[src/rtl/lsu_pkg.sv]
// Shared types and helpers for the LSU memory initiator: access sizes, FSM states,
// alignment checks and word-address formation.
package lsu_pkg;

    localparam int unsigned LANE_BYTES = 4;
    localparam int unsigned WORD_W     = LANE_BYTES * 8;
    localparam int unsigned LSU_ADDR_W = 32;

    typedef enum logic [1:0] {
        SZ_B = 2'd0,
        SZ_H = 2'd1,
        SZ_W = 2'd2
    } size_e;

    typedef enum logic [1:0] {
        IDLE,
        READ,
        WRITE,
        RESP
    } state_e;

    // Size encoding 3 is reported as a fault alongside genuine misalignment.
    function automatic logic is_misaligned(input size_e size, input logic [1:0] lane);
        logic bad;
        case (size)
            SZ_B:    bad = 1'b0;
            SZ_H:    bad = lane[0];
            SZ_W:    bad = (lane != 2'b00);
            default: bad = 1'b1;
        endcase
        return bad;
    endfunction

    function automatic logic [LSU_ADDR_W-1:0] word_align(input logic [LSU_ADDR_W-1:0] addr);
        return {addr[LSU_ADDR_W-1:2], 2'b00};
    endfunction

endpackage

[src/rtl/lsu_lane_align.sv]
// Combinational lane logic: extracts and extends load data from a memory word, and
// merges sub-word store data into the word that was read back.
module lsu_lane_align
    import lsu_pkg::*;
(
    input  logic [WORD_W-1:0] word_i,
    input  logic [WORD_W-1:0] wdata_i,
    input  logic [1:0]        lane_i,
    input  size_e             size_i,
    input  logic              unsigned_i,
    output logic [WORD_W-1:0] rdata_o,
    output logic [WORD_W-1:0] merged_o
);

    logic [7:0]  byte_sel;
    logic [15:0] half_sel;

    always_comb begin
        byte_sel = word_i[{lane_i, 3'b000} +: 8];
        half_sel = lane_i[1] ? word_i[31:16] : word_i[15:0];
        case (size_i)
            SZ_B:    rdata_o = unsigned_i ? {24'h0, byte_sel} : {{24{byte_sel[7]}}, byte_sel};
            SZ_H:    rdata_o = unsigned_i ? {16'h0, half_sel} : {{16{half_sel[15]}}, half_sel};
            default: rdata_o = word_i;
        endcase
    end

    always_comb begin
        merged_o = word_i;
        case (size_i)
            SZ_B:    merged_o[{lane_i, 3'b000} +: 8]        = wdata_i[7:0];
            SZ_H:    merged_o[{lane_i[1], 4'b0000} +: 16]   = wdata_i[15:0];
            SZ_W:    merged_o                               = wdata_i;
            default: merged_o                               = word_i;
        endcase
    end

endmodule

[src/rtl/lsu_mem_initiator.sv]
// Core-side load/store initiator for a 32-bit word memory; sub-word stores are read-modify-write.
// Define LSU_WORD_STORE_BYPASS_EN to let aligned word stores skip the read phase.
module lsu_mem_initiator
    import lsu_pkg::*;
#(
    parameter int unsigned ADDR_W = LSU_ADDR_W,
    parameter int unsigned DATA_W = WORD_W
) (
    input  logic              CLK,
    input  logic              RESET,
    input  logic              req_valid,
    output logic              req_ready,
    input  logic              req_store,
    input  logic [1:0]        req_size,
    input  logic              req_unsigned,
    input  logic [ADDR_W-1:0] req_addr,
    input  logic [DATA_W-1:0] req_wdata,
    output logic              resp_valid,
    input  logic              resp_ready,
    output logic [DATA_W-1:0] resp_rdata,
    output logic              resp_exception,
    output logic [ADDR_W-1:0] out_read_address,
    input  logic [DATA_W-1:0] in_read_data,
    input  logic              in_read_exception,
    output logic              out_write_enable,
    output logic [ADDR_W-1:0] out_write_address,
    output logic [DATA_W-1:0] out_write_data,
    input  logic              in_write_exception
);

    state_e            state_q, state_d;
    logic              store_q, store_d;
    size_e             size_q, size_d;
    logic              uns_q, uns_d;
    logic [ADDR_W-1:0] addr_q, addr_d;
    logic [DATA_W-1:0] wdata_q, wdata_d;
    logic [DATA_W-1:0] wword_q, wword_d;
    logic [DATA_W-1:0] rdata_q, rdata_d;
    logic              exc_q, exc_d;
    logic [DATA_W-1:0] ext_rdata;
    logic [DATA_W-1:0] merged_word;

    lsu_lane_align u_align (
        .word_i     (in_read_data),
        .wdata_i    (wdata_q),
        .lane_i     (addr_q[1:0]),
        .size_i     (size_q),
        .unsigned_i (uns_q),
        .rdata_o    (ext_rdata),
        .merged_o   (merged_word)
    );

    always_ff @(posedge CLK) begin
        if (RESET) begin
            state_q <= IDLE;
            store_q <= 1'b0;
            size_q  <= SZ_B;
            uns_q   <= 1'b0;
            addr_q  <= '0;
            wdata_q <= '0;
            wword_q <= '0;
            rdata_q <= '0;
            exc_q   <= 1'b0;
        end else begin
            state_q <= state_d;
            store_q <= store_d;
            size_q  <= size_d;
            uns_q   <= uns_d;
            addr_q  <= addr_d;
            wdata_q <= wdata_d;
            wword_q <= wword_d;
            rdata_q <= rdata_d;
            exc_q   <= exc_d;
        end
    end

    always_comb begin
        state_d = state_q;
        store_d = store_q;
        size_d  = size_q;
        uns_d   = uns_q;
        addr_d  = addr_q;
        wdata_d = wdata_q;
        wword_d = wword_q;
        rdata_d = rdata_q;
        exc_d   = exc_q;
        unique case (state_q)
            IDLE: begin
                if (req_valid && req_ready) begin
                    store_d = req_store;
                    size_d  = size_e'(req_size);
                    uns_d   = req_unsigned;
                    addr_d  = req_addr;
                    wdata_d = req_wdata;
                    rdata_d = '0;
                    exc_d   = 1'b0;
                    if (is_misaligned(size_e'(req_size), req_addr[1:0])) begin
                        exc_d   = 1'b1;
                        state_d = RESP;
                    end
`ifdef LSU_WORD_STORE_BYPASS_EN
                    else if (req_store && (size_e'(req_size) == SZ_W)) begin
                        wword_d = req_wdata;
                        state_d = WRITE;
                    end
`endif
                    else begin
                        state_d = READ;
                    end
                end
            end
            READ: begin
                // A faulted read never reaches WRITE, so the memory word is left untouched.
                if (in_read_exception) begin
                    exc_d   = 1'b1;
                    state_d = RESP;
                end else if (store_q) begin
                    wword_d = merged_word;
                    state_d = WRITE;
                end else begin
                    rdata_d = ext_rdata;
                    state_d = RESP;
                end
            end
            WRITE: begin
                exc_d   = in_write_exception;
                state_d = RESP;
            end
            RESP: begin
                if (resp_ready) state_d = IDLE;
            end
            default: state_d = IDLE;
        endcase
    end

    always_comb begin
        req_ready         = (state_q == IDLE);
        resp_valid        = (state_q == RESP);
        resp_rdata        = rdata_q;
        resp_exception    = exc_q;
        out_read_address  = word_align(addr_q);
        out_write_address = word_align(addr_q);
        out_write_data    = wword_q;
        out_write_enable  = (state_q == WRITE) && !RESET;
    end

endmodule

[config.mk]
export PLATFORM = ihp-sg13g2
export DESIGN_NAME = lsu_mem_initiator
export DESIGN_NICKNAME = d
export VERILOG_FILES = /design/src/rtl/lsu_pkg.sv /design/src/rtl/lsu_lane_align.sv /design/src/rtl/lsu_mem_initiator.sv
export SDC_FILE = /design/constraint.sdc
export NUM_CORES = 1
export LEC_CHECK = 0
export BUFFER_PORTS_ARGS = -buffer_cell sg13g2_buf_2
export CORE_ASPECT_RATIO = 0.5
export CORE_MARGIN = 20
export CORE_UTILIZATION = 49
export DETAILED_ROUTE_END_ITERATION = 8
export GPL_ROUTABILITY_DRIVEN = 0
export PLACE_DENSITY = 0.77
export SLEW_MARGIN = 40
export SYNTH_ARGS = -nofsm -noshare
export SYNTH_HDL_FRONTEND = slang
export SYNTH_HIERARCHICAL = 1
export SYNTH_SLANG_ARGS = --single-unit
export TNS_END_PERCENT = 30
[constraint.sdc]
create_clock -name CLK -period 1.24 [get_ports CLK]
set_clock_uncertainty 0.1 [all_clocks]
set_input_delay 0 -clock CLK [delete_from_list [all_inputs] [get_ports CLK]]
set_output_delay 0 -clock CLK [all_outputs]
set_load 0.02 [all_outputs]
Word level (Yosys, flattened, before mapping)
Index checks and enable logic that the tools add are counted.
Widths: inputs -> output; s select.
Operators by class
  eq/ne operators: 12
  muxes and demuxes: 24
  reductions and logical operators: 14
  bitwise logic cells: 1
  shifts and indexed selects: 5
  add/sub/neg operators: 2
Operators with widths (count)
  $mux 32: 5
  $pmux 32 s2: 2
  $pmux 32 s3: 1
  $bwmux 32: 2
  $shift 16x7->32 const A: 1
  $shift 8x7->32 const A: 1
  $shiftx 16x7->32: 1
  $shiftx 32x6->8: 1
  $shiftx 8x7->32: 1
  $mux 16: 1
  $neg 5->7: 2
  $eq 2x2->1 const B: 4
  $pmux 2 s4: 1
  $mux 1: 7
  $eq 2x1->1 const B: 3
  $logic_not 2->1: 3
  $mux 2: 3
  $ne 2x2->1 const B: 3
  $pmux 1 s3: 2
  $reduce_and 3->1: 2
  $ne 2x1->1 const B: 2
  $reduce_and 2->1: 2
  $reduce_and 4->1: 1
  $reduce_bool 2->1: 2
  4 further kinds: 5
Word-level totals
  output and inout port bits: 132
  flip-flop bits (word level): 135
  word-level logic and storage cells: 67
  input port bits: 106

Depth between registers and ports, before layout
Gate-level depths: netlist of the first run.
  word-level depth: 7
  depth in mapped cells: 9
  depth with buffers taken out: 6

Cells and area by module
Netlist of the first run, hierarchy kept.
Modules (own cells, without submodules)
  lsu_mem_initiator: instances 1, area each 11799.0 um^2, sequential area each 6613.5 um^2, cells an instance 672
  lsu_lane_align: instances 1, area each 2692.3 um^2, sequential area each 0.0 um^2, cells an instance 265

Worst setup path after synthesis of the first run
No wires, ideal clock.
  path type: flip-flop to flip-flop
  from: register size_q[0]
  to: register wword_q[23] (netlist: out_write_data[23])
  buffers on the path: 3
  library setup time: 0.132 ns
  required time: 1.008 ns
  arrival time: 1.075 ns
  cell stages (with the launch flop): 10
  slack: -0.067 ns
  period minus slack after synthesis: 1.307 ns
  cells stage by stage: dfrbpq_1 > buf_1 > nand2b_1 > buf_2 > and2_1 > buf_1 > mux2_1 > mux2_1 > nand2_2 > a21oi_2
Between the ends
  longest elaborated chain between the ends: 2
  elaborated cells between the ends (all ways): 4
  classes of those cells: eq/ne: 2; mux: 1; reduce/logical: 1
Ends and longest elaborated chain
  from (decl): RTL line lsu_mem_initiator.sv:33  | size_e size_q, size_d;
  from (signal assigned): RTL line lsu_mem_initiator.sv:67  | size_q <= size_d;
  $eq 2x2->1, or another cell as far along: RTL line lsu_lane_align.sv:30  | case (size_i)
  $pmux 32 s3 *: RTL line lsu_lane_align.sv:30
  via merged_word[23]: RTL line lsu_mem_initiator.sv:41  | logic [DATA_W-1:0] merged_word;
  to (signal assigned): RTL line lsu_mem_initiator.sv:71  | wword_q <= wword_d;
  to (decl): RTL line lsu_mem_initiator.sv:37  | logic [DATA_W-1:0] wword_q, wword_d;
Mark *: on every way through the listed nets, which the timed path passes. The rest lies on a longest branch.
A chain may end at the register's enable or synchronous reset.

Worst setup path after layout of the first run
  from: register addr_q[0]
  to: register rdata_q[23] (netlist: resp_rdata[23])
Between the ends
  longest elaborated chain between the ends: 6
Ends and longest elaborated chain
  from (decl): RTL line lsu_mem_initiator.sv:35  | logic [ADDR_W-1:0] addr_q, addr_d;
  from (signal assigned): RTL line lsu_mem_initiator.sv:69  | addr_q <= addr_d;
  $shiftx 32x6->8: RTL line lsu_lane_align.sv:19  | byte_sel = word_i[{lane_i, 3'b000} +: 8];
  $mux 32: RTL line lsu_lane_align.sv:22  | SZ_B: rdata_o = unsigned_i ? {24'h0, byte_sel} : {{24{byte_sel[7]}}, byte_sel};
  $pmux 32 s2: RTL line lsu_lane_align.sv:21  | case (size_i)
  via ext_rdata[23]: RTL line lsu_mem_initiator.sv:40  | logic [DATA_W-1:0] ext_rdata;
  $mux 32: RTL line lsu_mem_initiator.sv:117  | end else if (store_q) begin
  $mux 32: RTL line lsu_mem_initiator.sv:114  | if (in_read_exception) begin
  $pmux 32 s2: RTL line lsu_mem_initiator.sv:87  | unique case (state_q)
  to (signal assigned): RTL line lsu_mem_initiator.sv:72  | rdata_q <= rdata_d;
  to (decl): RTL line lsu_mem_initiator.sv:38  | logic [DATA_W-1:0] rdata_q, rdata_d;
The timed path passes the listed nets, and every way through them passes these cells. The select of a mux whose other input is x is not followed.

==> metrics.md, run 1 <==
| Metric | Value |
|---|---|
| Setup TNS | -4365 ps |
| Maxcap violations | 0 |
| Max-slew violations | 0 |
| Status | complete, but fails checks |
| Relative slew slack | 0.8643 |
| Mapped Cells | 937 |
| Area after DPL | 17520 sq um |
| Tmin final | 1446 ps |
| Antenna cells | 0 |
| Top-Level Pins | 238 |
| Synthesized area | 14490 sq um |
| DR vias | 8684 |
| DP HPWL | 30720 um |
| Die Area | 45770 sq um |
| Num CTS Buffers | 49 |
| Crit path depth | 8 |
| Total GRT Usage | 0.1212 |
| Initial antenna violation count | 0 |
| Row cnt | 31 |
| CTS tree | done |
| Die W | 283.2 um |
| Critical Path AT | 1590 ps |
| WL per Instance | 29.43 um |
| HP Class | in2reg |
| Total chip power | 0.01359 W |
| Most frequent cells in the layout | buf_2, nand2_1, tiehi |
| Startpoint Class | register |
| Layout area overhead | 45.53% |
| Yosys warning count | 4 |
| Metal4 wire len | 3971 um |
| Sink Count | 135 |
| Buffer and inverter count on the worst path | 2 |
| Die extent in y | 161.6 um |
| # H-tree levels | 5 |
| IO Port Bufs | 233 |
| Final setup vio count | 36 |
| Crit Path Category | reg2reg |
| Worst R2R Start | addr_q[0] |
| Most frequent CP cell | mux2_1 |
| CP max FO | 8 |
| R2r setup slk | -210 ps |
| Max incr delay on CP | 210 ps |
| WL Metal3 | 16410 um |
| Pwr Density | 644.3 nW/um^2 |
| Ys flop type | dfrbpq_1 |
| FMAX | 691.6 MHz |
| Max-fanout violation count | 1 |
| Failing checks | fanout limit, setup timing |
| Clock buffer depth | 3 |
| Routed length on Metal2 | 23040 um |
| R2r endpoint | resp_rdata[23] |
| Commonest non-fill, non-tap cell in the layout | buf_2 |
| #FFs+latches synth | 135 |
| First-pass GRT wire length | 64020 um |
| Crit end category | register |
| Core footprint | 28460 sq um |
| Vias/cell | 5.872 |
| DR pass1 iterations | 4 |
| Share of layout cells above drive strength 1 | 0.2907 |
| Final worst slack | -206.0 ps |
| Number of global-route vias before repair | 8552 |
| Nets | 1580 |
| Syn avg cell area | 15.47 sq um |
| Worst setup path startpoint | addr_q[0] |
| Taps Inserted | 0 |
| Root buf cell | buf_8 |
| Crit path max-delay family | compound AO/OA/AOI/OAI gates |
| CP Data Required Time | 1390 ps |
| Library cells used by synthesis | 28 |
| Critical-path cell list | mux2_1 > a22oi_1 > o21ai_1 > buf_2 > buf_8 > a21o_1 > and2_1 > mux2_1 |
| Pre-CTS setup slack | -121.0 ps |
| Setup crit end | resp_rdata[23] |
| RSZ-0062 raised after global routing | yes |
| DRC Markers | 0 |
| Worst-Margin Slew | 340.3 ps |
| Detailed Route WL | 43520 um |
| DRT antenna net count | 0 |
| Critical Path Slowest Stage Cell | dfrbpq_2 |
| Seq/Total Area, Yosys | 0.4564 |
| Starting density of the core | 0.5092 |
| Static Leak | 661.4 nW |
| GR Overflow Total | 0 |
| Final Cycle Share | 1.166 |
| Clk Latency, worst-skew pair | 370 ps |
| Design area | 21090 sq um |
| Reg2Reg Depth | 8 |
| Final hold viol count | 0 |
| Iter 0 DRT Violations | 624 |
| Largest net degree at the start of global routing | 17 |
| Reg clk slew, reported paths | 30 ps |
| Maximum vdd ir drop | 0.02000 V |
[synthesized netlist by cell type (2+ instances only)]
cell,n,area (sq um)
nor2b_1,52,471.7
inv_1,12,65.32
nor2_1,6,43.55
dfrbpq_1,135,6613
or2_1,3,27.22
nand2b_1,25,226.8
and2_1,36,326.6
mux2_1,52,943.5
a22oi_1,58,629.2
buf_8,12,283.0
a21oi_2,31,450.0
buf_1,98,711.2
nor3_1,2,18.14
nand2_1,208,1510
a21oi_1,81,734.8
a21o_1,24,304.8
buf_4,9,130.6
buf_2,15,136.1
o21ai_1,28,254.0
nand2_2,31,337.5
a221oi_1,10,145.2
nor2_2,3,32.66
[per-layer routing]
layer,part of all wire,track usage
Metal4,0.091,0.006520
Metal2,0.53,0.3299
Metal3,0.38,0.1686
Metal5,0.0026,0
[power breakdown]
group / switching (W) / internal, W
Clock: 0.00168 / 0.00384
Sequential: 0.000107 / 0.00614
Combinational: 0.000949 / 0.000880
Total: 0.00273 / 0.0109
[worst min path at each step]
stage               cells after the start                 end              from  slack (ps)
detailed placement                      2           addr_q[3]             RESET          60
finish                                  4          addr_q[16]      req_addr[16]          80
CTS                                     5  out_write_data[21]  in_read_data[21]        -130
floorplan                               1          state_q[0]        resp_ready         -20
global placement                        2          state_q[1]        resp_ready          60
global route                            4          addr_q[16]      req_addr[16]          60
[flip-flops by register name, indices dropped and copies added, names as in the netlist]
signal,flops
size_q,2
state_q,2
resp_rdata,32
wdata_q,32
uns_q,1
out_write_data,32
addr_q,32
store_q,1
resp_exception,1
[worst register-to-register path: cells and delay by family, from the launching register on]
kind | cells | stage delay (ps)
compound gates | 3 | 420
buf+inv | 2 | 230
simple gates | 1 | 80
flops | 1 | 210
mux | 2 | 290
[per-stage QoR]
step | utilization | hold slack (ps) | instances
2_1_floorplan | - | -17.27 | 1074
3_3_place_gp | 0.6155 | 56.64 | 1304
3_5_place_dp | 0.6155 | 64.29 | 1304
5_1_grt | 0.7411 | 64.48 | 1479
6_report | 0.7411 | 79.21 | 1479
4_1_cts | 0.7313 | -133.8 | 1465
[repair_timing]
| action | 4_1_cts | 5_1_grt |
|---|---|---|
| setup buffers | 1 | 13 |
| endpoints found under the hold margin | 118 | 2 |
| resized for setup | 11 | 32 |
| hold buffers | 105 | 1 |
| pin swaps | 4 | 17 |
| setup endpoints to repair | 46 | 107 |
[cells by family (layout without fill, tap and decap cells)]
logic type      after synthesis  count (layout)  share of synthesized area
mux                          52              52                    0.06511
simple gates                369             369                     0.2091
compound gates              232             232                     0.1738
flops                       135             135                     0.4564
other cells                   2             139                   0.001002
buf+inv                     147             552                    0.09466
[cell type report]
type,count,area (sq um)
inverters,12,67.13
tie cells,139,1009
fillers,1164,7368
clock buffers,49,1504
multi-input cells,653,6550
repair buffers,484,5303
clock inverters,7,38.10
flip-flops and latches,135,6621
Note: power is estimated with default switching activity, not from simulation.
==> inputs of run 2 (changes only) <==
==> constraint.sdc (replaced) <==
create_clock -name CLK -period 1.15 [get_ports CLK]
set_clock_uncertainty 0.1 [all_clocks]
set_input_delay 0 -clock CLK [delete_from_list [all_inputs] [get_ports CLK]]
set_output_delay 0 -clock CLK [all_outputs]
set_load 0.02 [all_outputs]
==> run 2 against run 1 <==
The run still ends with fanout limit, setup timing unresolved. Wire length increased by 4.5%. Register-to-register slack improved by 20 ps. Combinational power up 15%. Flip-flop and latch count is the same. Critical path depth did not move. Sequential power grew 7.8%. Sequential share of layout area shrank 0.69 points. Via count increased by 3.2%. Non-clock buffer count is 17 higher. Hold slack worse by 2.9 ps. Critical endpoint is now resp_rdata[19].
==> metrics.md, run 2 (same netlist as run 1, synthesis figures left out) <==
| Metric | Value |
|---|---|
| Status | complete, but fails checks |
| Failing checks | fanout limit, setup timing |
| Most frequent cells in the layout | buf_2, nand2_1, tiehi |
| FMAX | 748.0 MHz |
| Max-slew violations | 0 |
| Worst-Margin Slew | 257.0 ps |
| Internal power | 0.01181 W |
| Critical Path AT | 1480 ps |
| Largest net degree at the start of global routing | 17 |
| Row cnt | 31 |
| CP Data Required Time | 1300 ps |
| Final hold viol count | 0 |
| R2r endpoint | resp_rdata[19] |
| Initial antenna violation count | 0 |
| Die Area | 45770 sq um |
| Total GRT Usage | 0.1245 |
| First-pass GRT wire length | 65480 um |
| Metal4 wire len | 4879 um |
| Clock buffer depth | 3 |
| Reg2Reg Depth | 8 |
| Worst R2R Start | addr_q[0] |
| WL Metal3 | 17160 um |
| Vias/cell | 5.985 |
| Static Leak | 649.3 nW |
| WL per Instance | 30.37 um |
| # placed instances | 1320 |
| RSZ-0062 raised after global routing | yes |
| Final setup vio count | 65 |
| Reg area | 6624 sq um |
| Relative slew slack | 0.8975 |
| Sw Pwr | 0.003035 W |
| Root buf cell | buf_8 |
| Layout area overhead | 48.90% |
| Nets | 1597 |
| Max-fanout violation count | 1 |
| Crit end category | register |
| Maxcap violations | 0 |
| Clk Latency, worst-skew pair | 370 ps |
| DRC Markers | 0 |
| Sw Ratio | 0.2045 |
| Num CTS Buffers | 49 |
| Critical Path Slowest Stage Cell | dfrbpq_2 |
| Die extent in y | 161.6 um |
| Top-Level Pins | 238 |
| Most frequent CP cell | mux2_1 |
| Crit Path Category | reg2reg |
| Antenna cells | 0 |
| R2r setup slk | -190 ps |
| IO Port Bufs | 233 |
| Setup TNS | -6399 ps |
| CP max FO | 8 |
| Taps Inserted | 0 |
| Die W | 283.2 um |
| Final worst slack | -187.0 ps |
| Tmin final | 1337 ps |
| Final Cycle Share | 1.163 |
| Commonest non-fill, non-tap cell in the layout | buf_2 |
| # H-tree levels | 5 |
| Reg power frac | 0.454 |
| Starting density of the core | 0.5092 |
| Max incr delay on CP | 200 ps |
| HP Class | in2reg |
| Iter 0 DRT Violations | 746 |
| Share of layout cells above drive strength 1 | 0.3126 |
| Combinational power share | 0.142 |
| CTS tree | done |
| Number of global-route vias before repair | 8682 |
| Reg clk slew, reported paths | 30 ps |
| GR Overflow Total | 0 |
| Startpoint of the worst hold path | resp_ready |
| Post-route insts no fill | 1497 |
| Maximum vdd ir drop | 0.01072 V |
| Startpoint Class | register |
| Pwr Density | 687.8 nW/um^2 |
| Critical-path cell list | mux2_1 > a22oi_1 > o21ai_1 > buf_2 > buf_8 > a21o_1 > and2_1 > mux2_1 |
| Sink Count | 135 |
| Detailed Route WL | 45470 um |
| Hold Path Sink | state_q[0] |
| Fillers | 1096 |
| DP HPWL | 31010 um |
| Area occupied by multi-input gates | 6601 sq um |
| Final core utilization | 0.7583 |
| DR pass1 iterations | 5 |
| Worst Hold Depth | 3 |
| Power share of the clock group | 0.404 |
| Core footprint | 28460 sq um |
| DRT antenna net count | 0 |
| DR vias | 8960 |
| Routed length on Metal2 | 23320 um |
-- run 2: changes by cell type in the layout (fill, tap and decap cells not counted), moves of 3 or more --
cell / before / now
nor2_1: 4 / 1
nor2_2: 5 / 8
nand2_1: 203 / 190
nand2_2: 36 / 49
buf_8: 48 / 63
buf_4: 14 / 18
-- run 2: worst max path at each step --
| stage | startpoint | to | slack, ps | cells after the start |
|---|---|---|---|---|
| global placement | addr_q[0] | resp_rdata[19] | -130 | 8 |
| global route | addr_q[0] | resp_rdata[18] | -220 | 8 |
| CTS | addr_q[1] | resp_rdata[27] | -110 | 8 |
| detailed placement | addr_q[0] | resp_rdata[18] | -170 | 8 |
| finish | addr_q[0] | resp_rdata[19] | -190 | 8 |
| floorplan | addr_q[1] | resp_rdata[25] | -120 | 8 |
-- run 2: power by group through the flow --
| stage | combinational [W] | clock [W] | sequential [W] |
|---|---|---|---|
| 6_report | 0.00211 | 0.00600 | 0.00674 |
| 5_1_grt | 0.00223 | 0.00625 | 0.00675 |
| 4_1_cts | 0.00194 | 0.00599 | 0.00673 |
| 3_5_place_dp | 0.00163 | 0 | 0.00678 |
| 3_3_place_gp | 0.00159 | 0 | 0.00677 |
| 2_1_floorplan | 0.00105 | 0 | 0.00676 |
-- run 2: cell type report --
class / count / area share
clock buffers: 50 / 0.07004
clock inverters: 7 / 0.001766
inverters: 12 / 0.003111
multi-input cells: 653 / 0.3059
flip-flops and latches: 135 / 0.3070
tie cells: 139 / 0.04675
repair buffers: 501 / 0.2655
-- run 2: stage by stage --
step / instance area [sq um] / hold slack (ps) / total power [W] / worst slack, ps
final: 21580 / 76.27 / 0.01484 / -187.0
after floorplan: 15500 / -17.27 / 0.007812 / -122.9
after CTS: 21360 / 35.04 / 0.01465 / -113.9
after detailed placement: 17810 / 63.32 / 0.008405 / -169.3
after global routing: 21580 / 48.97 / 0.01523 / -215.4
after global placement: 17810 / 55.00 / 0.008364 / -135.0
-- run 2: timing repair --
| item | CTS | global route |
|---|---|---|
| gates cloned | 0 | 0 |
| setup buffers | 15 | 4 |
| setup endpoints to repair | 76 | 121 |
| gates resized for setup | 38 | 42 |
| hold endpoints to repair | 123 | 0 |
| pin swaps | 21 | 20 |
| hold buffers | 105 | 0 |
-- run 2: per-layer routing --
metal / global-route usage / share of wire / vias up
Metal5: 0.001195 / 0.0025 / -
Metal4: 0.01103 / 0.11 / 14
Metal3: 0.1708 / 0.38 / 644
Metal2: 0.3361 / 0.51 / 4129
Metal1: - / - / 4173
-- run 2: critical path, delay by kind of cell (launching register included) --
family / cells / cell delay (ps)
muxes: 2 / 260
AOI/OAI and AO/OA: 3 / 360
buffers and inverters: 2 / 200
DFF: 1 / 200
and+or+nand+nor: 1 / 70
==> inputs of run 3 (changes only) <==
--- a/config.mk
+++ b/config.mk
@@ -5,6 +5,7 @@
 export SDC_FILE = /design/constraint.sdc
 export NUM_CORES = 1
 export LEC_CHECK = 0
+export ABC_AREA = 1
 export BUFFER_PORTS_ARGS = -buffer_cell sg13g2_buf_2
 export CORE_ASPECT_RATIO = 0.5
 export CORE_MARGIN = 20
==> run 3 against run 2 <==
The flow still finishes with violations (fanout limit, setup timing). Total power increased by 10%. Sequential power rose by 7.7%. Critical path type unchanged. Count of clock-buffer cells in the layout shrank 1. Highest routed layer unchanged.
==> metrics.md, run 3 <==
| Metric | Value |
|---|---|
| GR Overflow Total | 0 |
| Final setup vio count | 64 |
| Startpoint Class | register |
| Row cnt | 30 |
| Reg2Reg Depth | 10 |
| Setup crit end | resp_rdata[16] |
| Clock buffer depth | 3 |
| Maxcap violations | 0 |
| Antenna cells | 0 |
| Root buf cell | buf_8 |
| Mapped Cells | 935 |
| Max-slew violations | 0 |
| DR pass1 iterations | 4 |
| IO Port Bufs | 233 |
| DRT antenna net count | 0 |
| Area occupied by multi-input gates | 5296 sq um |
| Initial antenna violation count | 0 |
| Yosys warning count | 4 |
| Ys flop type | dfrbpq_1 |
| Failing checks | fanout limit, setup timing |
| Final worst slack | -251.3 ps |
| R2r endpoint | resp_rdata[16] |
| Status | complete, but fails checks |
| Starting density of the core | 0.5136 |
| Routed length on Metal2 | 21870 um |
| DR vias | 9020 |
| DP HPWL | 29430 um |
| WL per Instance | 28.91 um |
| Library cells used by synthesis | 25 |
| Crit Path Category | reg2reg |
| Multiplexer share of the synthesized area | 0.01051 |
| Top-Level Pins | 238 |
| Share of layout cells above drive strength 1 | 0.3009 |
| #FFs+latches synth | 135 |
| Total GRT Usage | 0.1242 |
| Synth top cells by count | dfrbpq_1, inv_1, nand2_1 |
| HP Class | in2reg |
| Core footprint | 26890 sq um |
| Maximum vdd ir drop | 0.01044 V |
| Worst R2R Start | addr_q[0] |
| Sink Count | 135 |
| Iter 0 DRT Violations | 884 |
| Die W | 277.4 um |
| FMAX | 713.6 MHz |
| Vias/cell | 5.966 |
| Reg clk slew, reported paths | 30 ps |
| Static Leak | 591.2 nW |
| Number of global-route vias before repair | 8382 |
| Final hold viol count | 0 |
| WL Metal3 | 16420 um |
| RSZ-0062 raised after global routing | yes |
| Final Cycle Share | 1.219 |
| Crit end category | register |
| R2r setup slk | -250 ps |
| Fillers | 1048 |
| Taps Inserted | 0 |
| Reg area | 6621 sq um |
| Num CTS Buffers | 49 |
| Clk Latency, worst-skew pair | 380 ps |
| Detailed Route WL | 43710 um |
| First-pass GRT wire length | 62860 um |
| Worst setup path startpoint | addr_q[0] |
| Main combinational cell family by area after synthesis | compound AO/OA/AOI/OAI gates |
| Pre-CTS setup slack | -165.6 ps |
| Layout area overhead | 49.66% |
| Seq/Total Area, Yosys | 0.4790 |
| Die Area | 44030 sq um |
| # H-tree levels | 5 |
| Compound-Gate Fraction of Synth Area | 0.1896 |
| Metal4 wire len | 5101 um |
| Largest net degree at the start of global routing | 17 |
| # placed instances | 1327 |
| Tmin final | 1401 ps |
| Syn avg cell area | 14.77 sq um |
| Die extent in y | 158.7 um |
| Critical Path AT | 1530 ps |
| Most common cell in the netlist | dfrbpq_1 |
| DRC Markers | 0 |
| Max-fanout violation count | 1 |
| Post-synthesis xor/xnor area fraction | 0.001051 |
| Nets | 1613 |
| Total chip power | 0.01637 W |
| Area contributors post-synth | dfrbpq_1, a21oi_1, o21ai_1, nand2_1, a22oi_1 |
| Post-route insts no fill | 1512 |
| Pwr Density | 792.3 nW/um^2 |
| Simple-Gate Fraction of Synth Area | 0.1774 |
| Synth area leader | dfrbpq_1 |
| Most frequent cells in the layout | buf_2, tiehi, dfrbpq_1 |
| Top cell type's share of synthesized area | 0.4790 |
| Synthesized area | 13810 sq um |
| CP max FO | 8 |
| Commonest non-fill, non-tap cell in the layout | buf_2 |
| Worst-Margin Slew | 217.8 ps |
| CP Data Required Time | 1280 ps |
| CTS tree | done |
| Relative slew slack | 0.9131 |
[run 3: cell count changes in the layout (fill, tap and decap cells not counted), moves of 29 or more]
cell	before	now
inv_1	18	121
nor2_2	8	41
mux2_1	52	8
o21ai_1	28	107
nand3_1	1	47
nor2b_1	50	1
nor3_2	1	30
and2_1	33	0
nand2_1	190	105
nand2_2	49	16
[run 3: report_power, final]
part	total, W	internal (W)	switching [W]
logic	0.00313	0.00135	0.00179
registers	0.00726	0.00698	0.000283
clock network	0.00598	0.00414	0.00184
[run 3: what timing repair did]
action / 4_1_cts / 5_1_grt
endpoints found under the setup margin: 71 / 82
pin swaps: 17 / 30
setup buffers: 15 / 9
hold buffers: 106 / 0
gates resized for setup: 19 / 31
endpoints found under the hold margin: 135 / 0
[run 3: metal layers]
layer,share of wire,GRT usage,vias up
Metal5,0.0073,0.0007781,-
Metal4,0.12,0.01762,41
Metal3,0.38,0.1696,740
Metal2,0.50,0.3276,4076
Metal1,-,-,4163
[run 3: worst min-delay path by stage]
| stage | depth (start not counted) | startpoint | end |
|---|---|---|---|
| after global placement | 2 | RESET | resp_rdata[27] |
| final | 4 | req_addr[9] | addr_q[9] |
| after floorplan | 2 | req_store | store_q |
| after CTS | 4 | req_addr[16] | addr_q[16] |
| after detailed placement | 3 | req_store | store_q |
| after global routing | 4 | req_addr[12] | addr_q[12] |
[run 3: layout make-up]
| cell class | count | area share |
|---|---|---|
| timing repair buffer | 515 | 0.2671 |
| clock inverter | 7 | 0.001844 |
| clock buffer | 49 | 0.07278 |
| sequential | 135 | 0.3203 |
| multi-input combinational | 545 | 0.2563 |
| tie | 139 | 0.04881 |
| inverter | 122 | 0.03283 |
[run 3: through the flow]
step | TNS, ps | hold WS [ps] | cell area (sq um) | utilization
3_5_place_dp | -5889 | 100.9 | 17050 | 0.6341
5_1_grt | -10690 | 106.8 | 20670 | 0.7686
6_report | -8132 | 108.8 | 20670 | 0.7686
4_1_cts | -1224 | 92.29 | 20480 | 0.7616
2_1_floorplan | -1079 | 18.44 | 14820 | -
3_3_place_gp | -1774 | 102.9 | 17010 | 0.6325
[run 3: critical path, stage by stage, from the launching register on]
cell and delay, ps:
dfrbpq_2 230, nand2_2 100, nor2b_2 80, nor2_1 60, nand2_2 40, nand3_1 120, buf_2 140, buf_8 90
nand3_1 60, a22oi_1 110, nor3_2 120
[run 3: logic make-up after synthesis]
family,count (synthesis)
flip-flops,135
multiplexers,8
AND/OR/NAND/NOR,260
buffers and inverters,253
AO/OA/AOI/OAI,276
XOR/XNOR,1
other,2
